### src/rtl/tensor_walk_sequencer.sv
// rtl/tensor_walk_sequencer.sv - expands one tensor descriptor into per-element rd/wr address beats
// Validates extents, then walks the source dims innermost-first with registered valid/ready output.
module tensor_walk_sequencer #(
  parameter int ADDR_W = 11,
  parameter int DIM_W  = 10,
  parameter int NDIM   = 4
) (
  input  logic                              clock,
  input  logic                              reset_n,
  input  logic [2*NDIM*DIM_W+2*ADDR_W+15:0] desc_tdata,
  input  logic                              desc_tvalid,
  output logic                              desc_tready,
  output logic [2*ADDR_W+9:0]               cmd_tdata,
  output logic                              cmd_tvalid,
  output logic                              cmd_tlast,
  input  logic                              cmd_tready,
  output logic                              done,
  output logic                              err,
  output logic                              busy
);

  localparam int DV     = NDIM * DIM_W;
  localparam int DESC_W = 2*DV + 2*ADDR_W + 16;
  localparam int IN_L   = 3;
  localparam int OUT_L  = 0;
  localparam int DA_L   = 6;
  localparam int SA_L   = DA_L + ADDR_W;
  localparam int DD_L   = SA_L + ADDR_W;
  localparam int SD_L   = DD_L + DV;
  localparam int SUB_L  = SD_L + DV;
  localparam int OP_L   = SUB_L + 5;

  typedef enum logic [1:0] {S_IDLE, S_CHECK, S_RUN, S_DONE} state_t;

  state_t            r_state, w_next;
  logic [DESC_W-1:0] r_desc;
  logic [DIM_W-1:0]  r_k      [NDIM];
  logic [DIM_W-1:0]  w_k_next [NDIM];
  logic [ADDR_W-1:0] r_rd, r_wr, w_rd_step, w_wr_step;
  logic [DV-1:0]     r_rem, w_s, w_d, w_src_dim, w_dst_dim;
  logic              r_valid, r_last, r_err, w_bad, w_carry, w_hs;

  assign w_src_dim = r_desc[SD_L +: DV];
  assign w_dst_dim = r_desc[DD_L +: DV];
  assign w_rd_step = ADDR_W'(1) << r_desc[IN_L +: 3];
  assign w_wr_step = ADDR_W'(1) << r_desc[OUT_L +: 3];
  assign w_hs      = r_valid & cmd_tready;

  assign cmd_tdata  = {r_desc[OP_L +: 5], r_desc[SUB_L +: 5], r_rd, r_wr};
  assign cmd_tvalid = r_valid;
  assign cmd_tlast  = r_last;
  assign err        = r_err;

  // Element counts of both sides; a zero extent or a count mismatch rejects the descriptor.
  always_comb begin
    w_s   = DV'(1);
    w_d   = DV'(1);
    w_bad = 1'b0;
    for (int k = 0; k < NDIM; k++) begin
      w_s = w_s * DV'(w_src_dim[k*DIM_W +: DIM_W]);
      w_d = w_d * DV'(w_dst_dim[k*DIM_W +: DIM_W]);
      if (w_src_dim[k*DIM_W +: DIM_W] == '0 || w_dst_dim[k*DIM_W +: DIM_W] == '0)
        w_bad = 1'b1;
    end
    if (w_s != w_d)
      w_bad = 1'b1;
  end

  // Ripple-carry walk over the source extents, k0 innermost.
  always_comb begin
    w_carry = 1'b1;
    for (int k = 0; k < NDIM; k++) begin
      w_k_next[k] = r_k[k];
      if (w_carry) begin
        if (r_k[k] == w_src_dim[k*DIM_W +: DIM_W] - 1'b1) begin
          w_k_next[k] = '0;
        end else begin
          w_k_next[k] = r_k[k] + 1'b1;
          w_carry     = 1'b0;
        end
      end
    end
  end

  always_ff @(posedge clock) begin
    if (!reset_n) r_state <= S_IDLE;
    else          r_state <= w_next;
  end

  always_comb begin
    w_next      = r_state;
    desc_tready = 1'b0;
    done        = 1'b0;
    busy        = 1'b1;
    case (r_state)
      S_IDLE: begin
        desc_tready = 1'b1;
        busy        = 1'b0;
        if (desc_tvalid) w_next = S_CHECK;
      end
      S_CHECK: w_next = w_bad ? S_DONE : S_RUN;
      S_RUN:   if (w_hs && r_last) w_next = S_DONE;
      S_DONE: begin
        done   = 1'b1;
        w_next = S_IDLE;
      end
      default: w_next = S_IDLE;
    endcase
  end

  always_ff @(posedge clock) begin
    if (!reset_n) begin
      r_desc  <= '0;
      r_k     <= '{default: '0};
      r_rd    <= '0;
      r_wr    <= '0;
      r_rem   <= '0;
      r_valid <= 1'b0;
      r_last  <= 1'b0;
      r_err   <= 1'b0;
    end else begin
      case (r_state)
        S_IDLE: if (desc_tvalid) r_desc <= desc_tdata;
        S_CHECK: begin
          if (w_bad) begin
            r_err <= 1'b1;
          end else begin
            r_k     <= '{default: '0};
            r_rd    <= r_desc[SA_L +: ADDR_W];
            r_wr    <= r_desc[DA_L +: ADDR_W];
            r_rem   <= w_s;
            r_last  <= (w_s == DV'(1));
            r_valid <= 1'b1;
          end
        end
        S_RUN: begin
          if (w_hs) begin
            r_k    <= w_k_next;
            r_rd   <= r_rd + w_rd_step;
            r_wr   <= r_wr + w_wr_step;
            r_rem  <= r_rem - 1'b1;
            r_last <= (r_rem == DV'(2));
            if (r_last) begin
              r_valid <= 1'b0;
              r_last  <= 1'b0;
              r_err   <= 1'b0;
            end
          end
        end
        default: ;
      endcase
    end
  end

endmodule

### config.mk
export PLATFORM = ihp-sg13g2
export DESIGN_NAME = tensor_walk_sequencer
export DESIGN_NICKNAME = d
export VERILOG_FILES = /design/src/rtl/tensor_walk_sequencer.sv
export SDC_FILE = /design/constraint.sdc
export NUM_CORES = 2
export LEC_CHECK = 0
export BUFFER_PORTS_ARGS = -buffer_cell sg13g2_buf_2
export CORE_UTILIZATION = 63
export CTS_CLUSTER_SIZE = 5
export DETAILED_ROUTE_END_ITERATION = 8
export PLACE_DENSITY = 0.79
export SYNTH_ARGS = -nofsm -noshare
export SYNTH_HDL_FRONTEND = slang
export SYNTH_SLANG_ARGS = --single-unit
### constraint.sdc
create_clock -name clock -period 12.25 [get_ports clock]
set_input_delay 0 -clock clock [delete_from_list [all_inputs] [get_ports clock]]
set_output_delay 0 -clock clock [all_outputs]
set_load 0.01 [all_outputs]
-- Yosys cells after proc, flatten, opt, wreduce, memory -nomap -nowiden
Index checks and enable logic that the tools add are counted.
- shifts and indexed selects: 2
- equal/unequal tests: 12
- muxes and demuxes: 31
- bitwise gates (word level): 1
- $mul: 6
- reduce and logical (&&, ||, !) cells: 20
- $add $sub $neg: 3
- operators with widths (cell ; count):
    $logic_not A10 Y1 ; 8
    $mul A30 B10 Y40 ; 2
    $mux W40 ; 2
    $pmux W40 S2 ; 1
    $mul A20 B10 Y30 ; 2
    $mux W11 ; 4
    $pmux W11 S2 ; 2
    $eq A40 B1 Y1 const B ; 1
    $eq A40 B2 Y1 const B ; 1
    $mul A10 B10 Y20 ; 2
    $ne A40 B40 Y1 ; 1
    $sub A40 B1 Y40 const B ; 1
    $add A11 B11 Y11 ; 2
    $shl A1 B3 Y11 const A ; 2
    $mux W1 ; 16
    $ne A2 B2 Y1 const B ; 6
    $pmux W2 S4 ; 1
    $reduce_and A4 Y1 ; 2
    $pmux W1 S2 ; 3
    $eq A2 B2 Y1 const B ; 2
    $logic_or A1 B1 Y1 ; 4
    $mux W2 ; 2
    $reduce_and A2 Y1 ; 2
    $reduce_and A3 Y1 ; 1
    other kinds (5) ; 5
- flip-flop bits (word level): 185
- word-level logic and storage cells: 83

-- Longest topological paths before layout
- depth after elaboration: 9
- depth in mapped cells: 91

-- Least setup slack after synthesis
No wires, ideal clock.
- kind: reg-to-reg
- start: register r_desc[80]
- end: register r_rem[25]
- setup time: 130 ps
- stages on the path, launching flop included: 85
- data required time: 12120 ps
- period minus slack after synthesis: 9111 ps
- arrival time: 8981 ps
- setup slack: 3139 ps
- cell sequence: dfrbpq_1 -> buf_8 -> and2_1 -> buf_2 -> xnor2_1 -> xor2_1 -> buf_4 -> a21oi_1 -> o21ai_1 -> buf_2 -> xnor2_1 -> xnor2_1 -> buf_4 -> xnor2_1 -> buf_2 -> mux2_1 -> xor2_1 -> nand3b_1 -> (+49 left out) -> and2_2 -> buf_4 -> or2_1 -> o21ai_1 -> a221oi_1 -> xnor2_1 -> buf_2 -> xnor2_1 -> xnor2_1 -> mux2_1 -> o21ai_1 -> and4_1 -> buf_4 -> nand3_1 -> buf_8 -> buf_8 -> mux2_1 -> a21oi_2
- cells in the longest elaborated chain, start to end: 8
- elaborated cells between the ends (all ways): 14
- classes of those cells: 3 x mul; 2 x eq/ne; 6 x mux; 3 x reduce/logical
- RTL lines (what ; RTL line ; RTL):
    start, declared ; 36 ; logic [DESC_W-1:0] r_desc;
    start signal, assigned ; 123 ; S_IDLE: if (desc_tvalid) r_desc <= desc_tdata;
    branches (longest 8 deep; another with $mul A30 B10 Y40) ; - ;
    end signal, assigned ; 131 ; r_rem <= w_s;
    end signal, assigned ; 141 ; r_rem <= r_rem - 1'b1;
    end, declared ; 40 ; logic [DV-1:0] r_rem, w_s, w_d, w_src_dim, w_dst_dim;
Several ways; the timed one is not identified. The select of a mux whose other input is x is not followed.
A chain may end at the register's enable or synchronous reset.

-- Worst setup path after layout
- start: register r_desc[82]
- end: register r_rem[33]
Same word-level chain as after synthesis.

==> impl_metrics.yaml <==
outcome:
  status: "complete, but fails checks"
  violations: "fanout limit"
sta:
  post-route-period-util_pct: 93.79
  period_minus_slack_ns: 11.49
  tightest_slew_ns: 0.6023
  setup-violations-final: 0
  setup-tns-final_ns: 0
  slew_headroom_pct: 75.98
  fin_skew_ns: 0.02243
  drv_slew: 0
  fmax_mhz: 87.04
  finalHoldViolCount: 0
  drv_fanout: 1
  fin_hold_ws_ns: 0.1300
power:
  irDropWorstVdd_v: 0.001739
  p_per_area_mw_per_mm2: 23.12
  p_leak_nw: 6170
  power.total_mw: 3.202
yosys:
  synth_top_area_share_pct: 13.95
  synth_warnings: 1
  synth_seq_area_share_pct: 6.255
  synthSimpleGateAreaFrac_pct: 34.75
  yosysUniqueCellTypes: 43
  syn_area_mm2: 0.1449
  synth_area_per_cell_um2: 10.55
  ys_seq_elements: 185
  synth.area.mux_share_pct: 2.446
  yosys-top-cells-area: "xnor2_1 14%, nand2_1 9.9%, o21ai_1 7.4%, a21oi_1 6.7%, dfrbpq_1 6.3%"
  synth_comb_area_leader: "simple AND/OR/NAND/NOR gates"
  synth_compound_area_share_pct: 22.06
  yosys.area.top_type: "xnor2_1"
  synth-xor-area-share_pct: 18.92
  syn_inst: 13740
finish:
  mostFrequentLayoutCells: "1966 x nand2_1, 1393 x xnor2_1, 1175 x o21ai_1"
  n_fill_cell: 13090
  final_net_count: 13270
  final_common_cell: "nand2_1"
  drive_above_1_share_pct: 2.935
  area_delta_synth_final_pct: -4.415
floorplan:
  dieHeight_um: 514.6
  die_area_mm2: 0.2648
  io_pins: 160
  start_util_pct: 63.51
  placementRows: 126
  tap-cell-count: 0
  die_x_um: 514.6
  coreArea_mm2: 0.2282
worst_setup_path:
  crit_arrival_ns: 11.68
  path_common_cell: "xnor2_1"
  slowest_delay_ns: 0.44
  critPathMaxFanout: 8
  critPathLaunchType: "flop"
  path_class: "reg -> reg"
  reg2reg_to: "r_rem[33]"
  rr_startpoint: "r_desc[82]"
  reg2reg_depth: 63
  crit_slowest_cell: "xnor2_1"
  reg2reg_slack_ns: 0.76
  crit_path_end_kind: "flop"
  worstPathRequired_ns: 12.44
clock_network:
  clock_latency_ns: 0.33
  cts_made_buffers: 49
  htree_levels: 5
  cts_buffer_depth: 3
  root_buffer: "buf_16"
  path_clk_slew_ns: 0.02
  cts_tree: "built"
  cts.sinks: 185
route:
  vias_per_cell: 6.945
  drtIter0Drc: 7688
  wl_per_cell_um: 25.89
  ant_nets: 0
  drt-total-wl_um: 340600
  drc: 0
  firstDrtPassIters: 5
  num_vias: 91360
worst_hold_path:
  min_path_type: "in -> reg"
  whs_path_depth: 5
  worst_hold_startpoint: "cmd_tready"
  holdPathEnd: "r_rem[12]"
place:
  dp_hpwl_um: 277400
  io_buffers: 159
  place_congestion: 0.5786
grt:
  grt_max_degree: 17
  antenna_found_initial: 2
  overflow: 0
  grt_use_total_pct: 15.67
  grt_pass1_vias: 82070
  grt_pass1_wl_um: 521700
flow_run:
  drv_cap: 0
==> layer usage <==
layer | wire [µm] | GRT usage, % | up-vias
Metal3 | 151500 | 25.64 | 5610
Metal4 | 35030 | 1.637 | 176
Metal2 | 151600 | 36.17 | 41480
Metal1 | - | - | 44090
Metal5 | 2491 | 0.2391 | -
==> critical path, delay by kind of cell (launching register included) <==
kind,cells,cell delay (ns)
AOI/OAI and AO/OA,24,3.57
muxes,1,0.21
DFF,1,0.24
xor gates and xnor gates,17,4.30
and+or+nand+nor,14,1.77
buffers and inverters,7,1.25
==> how the worst max path moves through the flow <==
stage / from / to / slack [ns]
after floorplan: r_desc[80] / r_rem[25] / 3.14
after global placement: r_desc[31] / r_rem[31] / 0.98
after detailed placement: r_desc[81] / r_rem[36] / 0.43
after CTS: r_desc[70] / r_rem[30] / 0.34
after global routing: r_desc[36] / r_rem[8] / -0.12
final: r_desc[82] / r_rem[33] / 0.76
==> registers in the layout (all words and copies together), names as in the netlist <==
signal	flops
r_state	2
cmd_tvalid	1
r_desc	118
err	1
r_rem	40
r_wr	11
r_rd	11
cmd_tlast	1
==> kinds of logic after synthesis <==
family / count (synthesis)
other: 1
xor gates and xnor gates: 1889
buffers and inverters: 2428
DFF: 185
and+or+nand+nor: 5877
AOI/OAI and AO/OA: 3163
muxes: 195
==> layout make-up <==
cell class / instances / area (µm²) / area share (%)
clock inverters: 7 / 38.10 / 0.02751
inverters: 444 / 2448 / 1.767
flip-flops and latches: 185 / 9063 / 6.543
tie cells: 185 / 1343 / 0.9694
diodes: 2 / 10.89 / 0.007860
clock buffers: 49 / 2223 / 1.605
repair buffers: 1159 / 9999 / 7.219
multi-input cells: 11120 / 113400 / 81.86
==> synth_stat cells (all sizes together) <==
| master | n |
|---|---|
| a21o | 365 |
| a21oi | 1109 |
| a221oi | 231 |
| a22oi | 283 |
| and2 | 417 |
| and3 | 105 |
| and4 | 87 |
| buf | 1974 |
| dfrbpq | 185 |
| dlygate4sd2 | 10 |
| inv | 444 |
| mux2 | 195 |
| nand2 | 1984 |
| nand2b | 316 |
| nand3 | 574 |
| nand3b | 73 |
| nand4 | 211 |
| nor2 | 1072 |
| nor2b | 189 |
| nor3 | 332 |
| nor4 | 149 |
| o21ai | 1175 |
| or2 | 248 |
| or3 | 80 |
| or4 | 40 |
| tiehi | 1 |
| xnor2 | 1393 |
| xor2 | 496 |
==> metrics by stage <==
step	area, µm²	util (%)	worst slack (ns)	std cells
after floorplan	146200	-	3.139	13920
after global placement	132600	58.10	0.9764	12780
after detailed placement	132600	58.10	0.4252	12780
after CTS	136800	59.95	0.3382	12960
after global routing	138500	60.70	-0.1152	13150
final	138500	60.71	0.7606	13160
==> what timing repair did <==
item | CTS | global route
hold buffers | 119 | 0
hold endpoints to repair | 125 | 0
resized for setup | 0 | 17
setup buffers | 0 | 194
endpoints found under the setup margin | 0 | 66
==> report_power, final <==
part / switching (mW) / total (mW) / internal [mW]
registers: 0.0451 / 0.914 / 0.869
clock network: 0.268 / 0.855 / 0.582
logic: 0.928 / 1.43 / 0.504
(Power assumes the default switching activity.)
